===== config.mk =====
export PLATFORM = ihp-sg13g2
export DESIGN_NAME = cache_memory_lru
export DESIGN_NICKNAME = d
export VERILOG_FILES = /design/src/rtl/cache_pkg.sv /design/src/rtl/lru_tracker.sv /design/src/rtl/cache_memory_lru.sv
export SDC_FILE = /design/constraint.sdc
export NUM_CORES = 2
export LEC_CHECK = 0
export BUFFER_PORTS_ARGS = -buffer_cell sg13g2_buf_2
export CAP_MARGIN = 0
export CORE_ASPECT_RATIO = 0.5
export CORE_UTILIZATION = 60
export CTS_CLUSTER_DIAMETER = 50
export CTS_CLUSTER_SIZE = 4
export DETAILED_ROUTE_END_ITERATION = 8
export HOLD_SLACK_MARGIN = 0.02
export PLACE_DENSITY = 0.92
export SLEW_MARGIN = 5
export SYNTH_ARGS = -nofsm -noshare
export SYNTH_HDL_FRONTEND = slang
export SYNTH_SLANG_ARGS = --single-unit

===== constraint.sdc =====
create_clock -name clk -period 5.2 [get_ports clk]
set_clock_uncertainty 0.15 [all_clocks]
set_input_delay 0.52 -clock clk [delete_from_list [all_inputs] [get_ports clk]]
set_output_delay 0.52 -clock clk [all_outputs]
set_load 0.05 [all_outputs]

===== src/rtl/cache_pkg.sv =====
// Shared types and width helpers for the set-associative cache store.
// Imported by the top level; the LRU tracker needs only its own widths.
package cache_pkg;

    // Metadata tag field is sized for the widest supported address; each
    // instance uses only its low TAG_BITS.
    localparam int MAX_TAG_BITS = 64;

    typedef enum logic [1:0] {
        IDLE  = 2'd0,
        FILL  = 2'd1,
        FLUSH = 2'd2
    } state_t;

    typedef struct packed {
        logic                    valid;
        logic                    dirty;
        logic [MAX_TAG_BITS-1:0] tag;
    } line_meta_t;

    function automatic int idx_bits(input int n);
        return (n > 1) ? $clog2(n) : 1;
    endfunction

    function automatic int tag_bits(input int addr_size, input int num_sets,
                                    input int words_per_block, input int data_width);
        return addr_size - $clog2(num_sets) - $clog2(words_per_block)
               - $clog2(data_width / 8);
    endfunction

endpackage


===== src/rtl/lru_tracker.sv =====
// True-LRU age vectors, one per set: age 0 is most recent, NUM_WAYS-1 is the
// replacement candidate. Ages always form a permutation of 0..NUM_WAYS-1.
module lru_tracker #(
    parameter int NUM_SETS = 4,
    parameter int NUM_WAYS = 2,
    parameter int SET_BITS = 2,
    parameter int WAY_BITS = 1
) (
    input  logic                clk,
    input  logic                rst_n,
    input  logic                i_touch_valid,
    input  logic [SET_BITS-1:0] i_touch_set,
    input  logic [WAY_BITS-1:0] i_touch_way,
    input  logic                i_init_valid,
    input  logic [SET_BITS-1:0] i_init_set,
    input  logic [SET_BITS-1:0] i_query_set,
    output logic [WAY_BITS-1:0] o_oldest_way
);

    logic [WAY_BITS-1:0] r_age [NUM_SETS][NUM_WAYS];
    logic [WAY_BITS-1:0] w_touch_age;

    assign w_touch_age = r_age[i_touch_set][i_touch_way];

    // NOTE: sequential state uses non-blocking assignments so every loop
    // iteration compares against the pre-edge ages, not partially updated ones.
    always_ff @(posedge clk or negedge rst_n) begin
        if (!rst_n) begin
            for (int s = 0; s < NUM_SETS; s++) begin
                for (int w = 0; w < NUM_WAYS; w++) begin
                    r_age[s][w] <= WAY_BITS'(w);
                end
            end
        end else if (i_init_valid) begin
            for (int w = 0; w < NUM_WAYS; w++) begin
                r_age[i_init_set][w] <= WAY_BITS'(w);
            end
        end else if (i_touch_valid) begin
            for (int w = 0; w < NUM_WAYS; w++) begin
                if (WAY_BITS'(w) == i_touch_way) begin
                    r_age[i_touch_set][w] <= '0;
                end else if (r_age[i_touch_set][w] < w_touch_age) begin
                    r_age[i_touch_set][w] <= r_age[i_touch_set][w] + 1'b1;
                end
            end
        end
    end

    // NOTE: the output gets a default before the loop so no path leaves it
    // unassigned, which would otherwise infer a latch.
    always_comb begin
        o_oldest_way = '0;
        for (int w = 0; w < NUM_WAYS; w++) begin
            if (r_age[i_query_set][w] == WAY_BITS'(NUM_WAYS - 1)) begin
                o_oldest_way = WAY_BITS'(w);
            end
        end
    end

endmodule


===== src/rtl/cache_memory_lru.sv =====
// Set-associative tag/data store with dirty tracking, true-LRU victim
// reporting, sequenced line fill and a set-walking flush.
module cache_memory_lru
    import cache_pkg::*;
#(
    parameter  int ADDR_SIZE       = 32,
    parameter  int NUM_SETS        = 4,
    parameter  int NUM_WAYS        = 2,
    parameter  int WORDS_PER_BLOCK = 4,
    parameter  int DATA_WIDTH      = 32,
    localparam int SET_BITS        = idx_bits(NUM_SETS),
    localparam int WAY_BITS        = idx_bits(NUM_WAYS),
    localparam int WORD_BITS       = idx_bits(WORDS_PER_BLOCK),
    localparam int BE_BITS         = DATA_WIDTH / 8,
    localparam int TAG_BITS        = tag_bits(ADDR_SIZE, NUM_SETS, WORDS_PER_BLOCK, DATA_WIDTH)
) (
    input  logic                  clk,
    input  logic                  rst_n,
    input  logic                  req_valid,
    input  logic                  req_write,
    input  logic [SET_BITS-1:0]   set,
    input  logic [TAG_BITS-1:0]   tag,
    input  logic [WORD_BITS-1:0]  word,
    input  logic [BE_BITS-1:0]    byte_en,
    input  logic [DATA_WIDTH-1:0] write_data,
    output logic                  hit,
    output logic [WAY_BITS-1:0]   hit_way,
    output logic [DATA_WIDTH-1:0] read_data,
    output logic                  read_valid,
    output logic [WAY_BITS-1:0]   victim_way,
    output logic                  victim_valid,
    output logic                  victim_dirty,
    output logic [TAG_BITS-1:0]   victim_tag,
    input  logic                  fill_start,
    input  logic                  fill_valid,
    input  logic [DATA_WIDTH-1:0] fill_data,
    output logic                  fill_done,
    input  logic                  flush_start,
    output logic                  busy
);

    localparam logic [WORD_BITS-1:0] LAST_WORD = WORD_BITS'(WORDS_PER_BLOCK - 1);
    localparam logic [SET_BITS-1:0]  LAST_SET  = SET_BITS'(NUM_SETS - 1);

    state_t                r_state;
    line_meta_t            r_meta [NUM_SETS][NUM_WAYS];
    logic [DATA_WIDTH-1:0] r_data [NUM_SETS][NUM_WAYS][WORDS_PER_BLOCK];

    logic [SET_BITS-1:0]   r_fill_set;
    logic [TAG_BITS-1:0]   r_fill_tag;
    logic [WAY_BITS-1:0]   r_fill_way;
    logic [WORD_BITS-1:0]  r_fill_word;
    logic [SET_BITS-1:0]   r_flush_set;
    logic [DATA_WIDTH-1:0] r_read_data;
    logic                  r_read_valid;
    logic                  r_fill_done;

    logic                  w_hit;
    logic [WAY_BITS-1:0]   w_hit_way;
    logic [WAY_BITS-1:0]   w_oldest_way;
    logic [WAY_BITS-1:0]   w_victim_way;
    logic                  w_any_invalid;
    logic                  w_do_req;
    logic                  w_fill_beat;
    logic                  w_fill_last;
    logic                  w_touch_valid;
    logic [SET_BITS-1:0]   w_touch_set;
    logic [WAY_BITS-1:0]   w_touch_way;
    logic                  w_dwe;
    logic [SET_BITS-1:0]   w_dset;
    logic [WAY_BITS-1:0]   w_dway;
    logic [WORD_BITS-1:0]  w_dword;
    logic [BE_BITS-1:0]    w_dbe;
    logic [DATA_WIDTH-1:0] w_dwdata;

    // Lookup: lowest matching way wins; no hits are reported while busy.
    always_comb begin
        w_hit     = 1'b0;
        w_hit_way = '0;
        for (int w = NUM_WAYS - 1; w >= 0; w--) begin
            if (r_meta[set][w].valid && r_meta[set][w].tag[TAG_BITS-1:0] == tag) begin
                w_hit     = 1'b1;
                w_hit_way = WAY_BITS'(w);
            end
        end
        if (r_state != IDLE) begin
            w_hit     = 1'b0;
            w_hit_way = '0;
        end
    end

    // Replacement: an empty way is always preferred over evicting the oldest.
    always_comb begin
        w_any_invalid = 1'b0;
        w_victim_way  = w_oldest_way;
        for (int w = NUM_WAYS - 1; w >= 0; w--) begin
            if (!r_meta[set][w].valid) begin
                w_any_invalid = 1'b1;
                w_victim_way  = WAY_BITS'(w);
            end
        end
    end

    assign w_do_req    = (r_state == IDLE) && !flush_start && !fill_start && req_valid && w_hit;
    assign w_fill_beat = (r_state == FILL) && fill_valid;
    assign w_fill_last = w_fill_beat && (r_fill_word == LAST_WORD);

    assign w_touch_valid = w_do_req || w_fill_last;
    assign w_touch_set   = w_fill_last ? r_fill_set : set;
    assign w_touch_way   = w_fill_last ? r_fill_way : w_hit_way;

    lru_tracker #(
        .NUM_SETS (NUM_SETS),
        .NUM_WAYS (NUM_WAYS),
        .SET_BITS (SET_BITS),
        .WAY_BITS (WAY_BITS)
    ) u_lru (
        .clk           (clk),
        .rst_n         (rst_n),
        .i_touch_valid (w_touch_valid),
        .i_touch_set   (w_touch_set),
        .i_touch_way   (w_touch_way),
        .i_init_valid  (r_state == FLUSH),
        .i_init_set    (r_flush_set),
        .i_query_set   (set),
        .o_oldest_way  (w_oldest_way)
    );

    // Single data write port shared by store hits (IDLE) and fill beats (FILL).
    assign w_dwe    = (w_do_req && req_write) || w_fill_beat;
    assign w_dset   = w_fill_beat ? r_fill_set  : set;
    assign w_dway   = w_fill_beat ? r_fill_way  : w_hit_way;
    assign w_dword  = w_fill_beat ? r_fill_word : word;
    assign w_dbe    = w_fill_beat ? {BE_BITS{1'b1}} : byte_en;
    assign w_dwdata = w_fill_beat ? fill_data   : write_data;

    // NOTE: the data array has no reset; validity lives in the metadata, and
    // leaving storage unreset lets it map onto RAM.
    always_ff @(posedge clk) begin
        if (w_dwe) begin
            for (int b = 0; b < BE_BITS; b++) begin
                if (w_dbe[b]) begin
                    r_data[w_dset][w_dway][w_dword][b*8 +: 8] <= w_dwdata[b*8 +: 8];
                end
            end
        end
    end

    always_ff @(posedge clk or negedge rst_n) begin
        if (!rst_n) begin
            r_state      <= IDLE;
            r_fill_set   <= '0;
            r_fill_tag   <= '0;
            r_fill_way   <= '0;
            r_fill_word  <= '0;
            r_flush_set  <= '0;
            r_read_data  <= '0;
            r_read_valid <= 1'b0;
            r_fill_done  <= 1'b0;
            for (int s = 0; s < NUM_SETS; s++) begin
                for (int w = 0; w < NUM_WAYS; w++) begin
                    r_meta[s][w] <= '0;
                end
            end
        end else begin
            r_read_valid <= 1'b0;
            r_fill_done  <= 1'b0;
            case (r_state)
                IDLE: begin
                    if (flush_start) begin
                        r_flush_set <= '0;
                        r_state     <= FLUSH;
                    end else if (fill_start) begin
                        r_fill_set  <= set;
                        r_fill_tag  <= tag;
                        r_fill_way  <= w_victim_way;
                        r_fill_word <= '0;
                        r_state     <= FILL;
                    end else if (w_do_req) begin
                        if (req_write) begin
                            r_meta[set][w_hit_way].dirty <= 1'b1;
                        end else begin
                            r_read_data  <= r_data[set][w_hit_way][word];
                            r_read_valid <= 1'b1;
                        end
                    end
                end
                FILL: begin
                    if (fill_valid) begin
                        r_fill_word <= r_fill_word + 1'b1;
                        if (r_fill_word == LAST_WORD) begin
                            r_meta[r_fill_set][r_fill_way] <= '{valid: 1'b1, dirty: 1'b0,
                                                               tag: MAX_TAG_BITS'(r_fill_tag)};
                            r_fill_done <= 1'b1;
                            r_state     <= IDLE;
                        end
                    end
                end
                FLUSH: begin
                    for (int w = 0; w < NUM_WAYS; w++) begin
                        r_meta[r_flush_set][w] <= '0;
                    end
                    r_flush_set <= r_flush_set + 1'b1;
                    if (r_flush_set == LAST_SET) begin
                        r_state <= IDLE;
                    end
                end
                default: r_state <= IDLE;
            endcase
        end
    end

    assign hit          = w_hit;
    assign hit_way      = w_hit_way;
    assign read_data    = r_read_data;
    assign read_valid   = r_read_valid;
    assign victim_way   = w_victim_way;
    assign victim_valid = r_meta[set][w_victim_way].valid;
    assign victim_dirty = r_meta[set][w_victim_way].dirty;
    assign victim_tag   = r_meta[set][w_victim_way].tag[TAG_BITS-1:0];
    assign fill_done    = r_fill_done;
    assign busy         = (r_state != IDLE);

endmodule


## Word-level counts from Yosys, hierarchy flattened

Memory sizes are Yosys's and may differ from the RTL's.
Index checks and enable logic that the tools add are counted.

- Register bits after elaboration: 605
- Memory bits (writable): 1,024
- Logic and storage cells: 1,800
- Memories: 1

Memory list:

| name | depth | width | rd ports | clocked after memory_dff | write ports | RTL line | text |
|---|---|---|---|---|---|---|---|
| r_data | 4 | 256 | 1 | 0 | 1 | cache_memory_lru.sv:47 | `logic [DATA_WIDTH-1:0] r_data [NUM_SETS][NUM_WAYS][WORDS_PER_BLOCK];` |

- Add/subtract/negate cells: 4
- Order comparisons: 21
- Equal/unequal tests: 16
- Mux-type cells: 891
- Bitwise logic cells: 793
- Reductions and logical operators: 33

Operators by type and width:

| operator | count |
|---|---|
| 528-bit two-way mux | 6 |
| 528-bit one-hot mux with 3 select lines | 1 |
| 528-bit bitwise AND | 2 |
| 528-bit bitwise mux | 2 |
| 132-bit demux with 2-bit select | 4 |
| 528-bit NOT | 2 |
| 256-bit two-way mux | 4 |
| 128-bit two-way mux | 7 |
| 1-bit two-way mux | 801 |
| 1-bit bitwise OR | 768 |
| 132-bit two-way mux | 5 |
| 128-bit demux with 1-bit select | 4 |
| 66-bit two-way mux | 5 |
| 132-bit binary-select mux with 2-bit select | 1 |
| 32-bit demux with 2-bit select | 4 |
| 66-bit demux with 1-bit select | 2 |
| 32-bit two-way mux | 4 |
| 8-bit two-way mux | 9 |
| 65-bit two-way mux | 1 |
| 32-bit binary-select mux with 2-bit select | 1 |
| 26-bit equality test | 2 |
| 2-bit two-way mux | 16 |
| 8-bit bitwise AND | 3 |
| 24-bit two-way mux | 1 |
| other kinds (35) | 103 |

## Depth between registers and ports, before layout

- Depth in word-level cells: 24
- Mapped depth: 19
- Mapped depth without buffers: 11

## Modules after synthesis

Synthesis repeated with hierarchy kept, for this count alone.

- Cell total of the unflattened synthesis: 4,800
- Area total of the unflattened synthesis: 118,173.8 µm²

By module, submodules not included:

| module | instances | cells an instance | area each (µm²) | sequential area each (µm²) |
|---|---|---|---|---|
| cache_memory_lru | 1 | 4,730 | 117,145.2 | 64,518.2 |
| lru_tracker | 1 | 70 | 1,028.7 | 391.9 |

## Worst setup path after synthesis

No wires, ideal clock.

- Path kind: input to output
- Start: input port set[1]
- End: output port victim_tag[6]
- Arrival: 2.431 ns
- Data required time: 4.530 ns
- Setup slack: 2.099 ns
- Stages: 13
- Cell sequence: buf_8 > buf_8 > buf_4 > buf_4 > buf_2 > mux4_1 > nand2_1 > nand2_1 > buf_1 > inv_1 > buf_2 > mux4_1 > mux2_1

- Cells in the longest elaborated chain, start to end: 11
- Elaborated cells between the ends (all ways): 14

Ends and longest elaborated chain:

| element | RTL line | text |
|---|---|---|
| start, declared | cache_memory_lru.sv:21 | `input logic [SET_BITS-1:0] set,` |
| 2-bit NOT with 3-bit output * | -- |  |
| 2-bit binary-select mux with 2-bit select | -- |  |
| 1-bit two-way mux (implied by the code) (2 in a row) | lru_tracker.sv:54 | `if (r_age[i_query_set][w] == WAY_BITS'(NUM_WAYS - 1)) begin` |
| 1-bit two-way mux | lru_tracker.sv:54 |  |
| 1-bit two-way mux | cache_memory_lru.sv:97 | `if (!r_meta[set][w].valid) begin` |
| 1-bit two-way mux * | cache_memory_lru.sv:97 |  |
| via victim_way | cache_memory_lru.sv:30 | `output logic [WAY_BITS-1:0] victim_way,` |
| 1-bit NOT with 2-bit output (implied by the code) * | cache_memory_lru.sv:220 | `assign victim_tag = r_meta[set][w_victim_way].tag[TAG_BITS-1:0];` |
| 66-bit two-way mux (implied by the code) * (3 in a row) | cache_memory_lru.sv:220 |  |
| end, declared | cache_memory_lru.sv:33 | `output logic [TAG_BITS-1:0] victim_tag,` |

Mark *: on every way through the listed nets, which the timed path passes. The rest lies on a longest branch. The select of a mux whose other input is x is not followed.

## Worst setup path after layout

- Start: input port set[0]
- End: memory r_data[3][253] (netlist name)

- Cells in the longest elaborated chain, start to end: 19
- Elaborated cells between the ends (all ways): 42

Ends and longest elaborated chain:

| element | RTL line | text |
|---|---|---|
| 2-bit NOT with 3-bit output | -- |  |
| 132-bit binary-select mux with 2-bit select | cache_memory_lru.sv:81 | `if (r_meta[set][w].valid && r_meta[set][w].tag[TAG_BITS-1:0] == tag) begin` |
| 132-bit two-way mux (implied by the code) (2 in a row) | cache_memory_lru.sv:81 |  |
| 26-bit equality test | cache_memory_lru.sv:81 |  |
| 1-bit logical AND | cache_memory_lru.sv:81 |  |
| 1-bit two-way mux (2 in a row) | cache_memory_lru.sv:81 |  |
| 1-bit two-way mux | cache_memory_lru.sv:86 | `if (r_state != IDLE) begin` |
| 1-bit two-way mux | cache_memory_lru.sv:132 | `assign w_dway = w_fill_beat ? r_fill_way : w_hit_way;` |
| 1-bit NOT with 2-bit output (implied by the code) | cache_memory_lru.sv:143 | `r_data[w_dset][w_dway][w_dword][b*8 +: 8] <= w_dwdata[b*8 +: 8];` |
| 2-bit greater-or-equal comparator (implied by the code) or 2-bit by 1-bit < comparator with 1-bit output (tied branches) | cache_memory_lru.sv:143 |  |
| 1-bit logical AND (implied by the code) | cache_memory_lru.sv:143 |  |
| 128-bit two-way mux (implied by the code) | cache_memory_lru.sv:143 |  |
| 128-bit demux with 1-bit select | cache_memory_lru.sv:143 |  |
| 256-bit two-way mux (implied by the code) | cache_memory_lru.sv:143 |  |
| 1-bit bitwise OR (no line) (3 in a row) | -- |  |
| end, declared | cache_memory_lru.sv:47 |  |

Several ways; a longest one is shown, not always the timed one. The select of a mux whose other input is x is not followed.

==> results by group <==
Status
  • Outcome: finished, violations left
  • Failing checks: max-fanout violations

Final layout
  • Area Overhead vs Synth: 22.9%
  • Fillers: 5400
  • Multi-input gate area: 44800 um^2
  • Most frequent cells in the layout: dfrbpq_1 (1325), mux2_1 (1159), tiehi (1024)
  • Layout cell share with drive strength beyond 1: 0.113
  • Leading cell type in the layout, fill and taps excluded: dfrbpq_1
  • Flip-flop and latch area: 64900 um^2
  • # diodes: 0
  • Nets: 6272

Flow run
  • Max Cap Violations: 0

CTS
  • Clock Sinks: 1325
  • Clock buffer depth: 4
  • TritonCTS Buffers: 413
  • Clock root cell: buf_16
  • H-Tree Depth: 6
  • Postcts setup bufs: 0
  • TritonCTS clock tree: built
  • Hold_buf cts: 0
  • Post-cts gate resize count: 0
  • Later-pin clock latency in the skew report: 450 ps
  • Clock-pin slew on the worst setup and hold paths: 20 ps

Floorplanning
  • Die W: 660 um
  • # Taps: 0
  • Initial core utilization: 0.606
  • Die Y: 348 um
  • Core Rows: 82
  • Die Footprint: 229000 um^2
  • Ports: 171
  • CORE AREA: 194000 um^2

Route
  • WL Metal2: 150000 um
  • Via density per instance: 7.99
  • Initial DRC count: 5330
  • Wire length per cell: 49.8 um
  • Pre-Repair DR Iteration Count: 5
  • Metal4 wire length: 37200 um
  • # DRC: 0
  • DR vias: 49600
  • Antenna viol nets, final: 0
  • Total Wirelength: 309000 um
  • Metal3 routed WL: 120000 um

Placed design
  • Post-DP HPWL: 173000 um
  • GP Congestion: 0.520
  • PortBufs: 170

Global routing
  • Largest net degree at the start of global routing: 17
  • Vias in the first global route: 48700
  • Gr ovfl total: 0
  • First-pass GRT wire length: 442000 um
  • Antenna violations before repair: 0
  • Global Route Usage Sum: 0.168

Yosys
  • Sequential area share after synthesis: 0.554
  • Syn Std Cell Area: 117000 um^2
  • Prevailing post-synth register cell: dfrbpq_1
  • Cell count after synthesis: 4615
  • Post-synth top area share: 0.554
  • Seq cells post-synth: 1325
  • Synth unique cells: 37
  • Post-synth top area cell: dfrbpq_1
  • Synth top area cells: dfrbpq_1 (55%), mux2_1 (18%), mux4_1 (12%)
  • Synth warn: 1
  • Syn avg cell area: 25.4 um^2

Critical path
  • R2r endpoint: r_data[3][253]
  • Crit path depth: 16
  • CP dominant cell by count: buf_1
  • Crit path required time: 5340 ps
  • Crit-path slowest cell: nor3_1
  • CP max FO: 8
  • CP cell instances: buf_2 > buf_2 > buf_1 > buf_1 > mux2_1 > a22oi_1 > nand3_1 > a21oi_1 > and4_1 > nand4_1 > a21oi_2 > buf_1 > a21oi_1 > buf_1 > nor3_1 > mux2_1
  • Worst R2R Path Depth: 11
  • Startpoint types: primary input
  • Crit path capture type: flop
  • Worst R2R Setup Slack: 1050 ps
  • Highest cell delay on the worst timing path: 900 ps
  • Critical path class: primary input to flop
  • CP bufs+invs: 6
  • Origin of the critical flop-to-flop path: r_state[0]
  • Critical path arrival: 4760 ps
  • CP delay by family, top: simple AND/OR/NAND/NOR gates

STA
  • # setup viols final: 0
  • Fmax: 0.217 GHz
  • Slew Viols, Final: 0
  • Max-fanout violation count: 1
  • Slew HR: 0.552
  • Fin crit share: 0.887
  • Slew @ Worst Pin: 1120 ps
  • WHS: 137 ps
  • RSZ-0062 raised after global routing: false
  • Setup TNS Final: 0 ps
  • Final Critical Period: 4610 ps
  • Hold Vio Cnt, Final: 0

Power and ir drop
  • Part of the power in registers: 0.439
  • Int Pwr: 0.0294 W
  • Power share of the combinational group: 0.089
  • P_sw: 0.00722 W
  • Clock power frac: 0.472
  • Switching share of total power: 0.197
  • PwrDens: 254 nW/um^2
  • VDD IR-drop max: 2.84 mV
  • P_leak: 4720 nW

Min path
  • Critical hold path startpoint: r_fill_tag[0]
  • Hold Path Class: flop to flop
  • Hold depth: 2
  • Hold Path End: r_fill_tag[0]
## worst reg2reg max path: cells and delay by family (launching register included)
kind	cells	stage delay (ps)
flip-flops	1	230
multiplexers	1	350
buffers and inverters	2	580
AND/OR/NAND/NOR	6	2130
AO/OA/AOI/OAI	2	550
## through the flow
step / std cells / worst slack [ps] / cell area [um^2] / util / power, W
6_report: 6203 / 587 / 144000 / 0.744 / 0.0366
4_1_cts: 6203 / 878 / 144000 / 0.744 / 0.0363
3_3_place_gp: 5752 / 635 / 124000 / 0.639 / 0.0188
3_5_place_dp: 5752 / 591 / 124000 / 0.639 / 0.0189
2_1_floorplan: 5638 / 2100 / 125000 / - / 0.0181
5_1_grt: 6203 / 628 / 144000 / 0.744 / 0.0371
## area by class of cell
type	instances	share of cell area
Multi-Input combinational cell	2491	0.311
Sequential cell	1325	0.451
Clock buffer	449	0.141
Timing Repair Buffer	660	0.0355
Tie cell	1024	0.0516
Inverter	252	0.00954
Clock inverter	2	0.0000882
## worst max-delay path by stage
stage,startpoint,to,slack (ps)
after detailed placement,set[0],r_data[3][253],590
after floorplan,set[1],victim_tag[6],2100
after CTS,set[0],r_data[3][194],880
final,set[0],r_data[3][253],590
after global routing,set[0],r_data[3][253],630
after global placement,set[1],r_data[3][253],630
## kinds of logic (layout without fill, tap and decap cells)
| kind of cell | Yosys count | in the layout | share of synthesized area |
|---|---|---|---|
| AOI/OAI and AO/OA | 415 | 415 | 0.0362 |
| xor gates and xnor gates | 33 | 33 | 0.00409 |
| buffers and inverters | 798 | 1363 | 0.0637 |
| DFF | 1325 | 1325 | 0.554 |
| muxes | 1536 | 1536 | 0.302 |
| other | 1 | 1024 | 0.0000619 |
| and+or+nand+nor | 507 | 507 | 0.0401 |
## state kept, by name, summed over array words and instances (netlist names)
register / flops
r_fill_tag: 26
r_fill_set: 2
r_flush_set: 2
r_data: 1024
u_lru.r_age: 8
read_data: 32
r_fill_word: 2
fill_done: 1
r_meta: 224
read_valid: 1
r_fill_way: 1
r_state: 2
## metal layers
layer   vias up  GRT usage  share of wire
Metal1    20300          -              -
Metal2    25000      0.428           0.49
Metal3     4214      0.233           0.39
Metal4      105     0.0311           0.12
Metal5        -   0.000765         0.0029
## power by group through the flow
stage	Combinational (W)	Sequential (W)	Clock, W
floorplan	0.00223	0.0158	0
global placement	0.00279	0.0160	0
detailed placement	0.00290	0.0160	0
CTS	0.00311	0.0160	0.0171
global route	0.00341	0.0161	0.0176
finish	0.00326	0.0161	0.0173
## synthesized netlist by cell type (63+ instances only)
master / instances
a22oi_1: 216
inv_1: 251
buf_8: 70
buf_2: 64
mux2_1: 1159
o21ai_1: 105
nor2_1: 63
dfrbpq_1: 1325
mux4_1: 377
buf_1: 317
a21oi_1: 72
nand2_1: 126
buf_4: 89
Note: power is estimated with default switching activity, not from simulation.
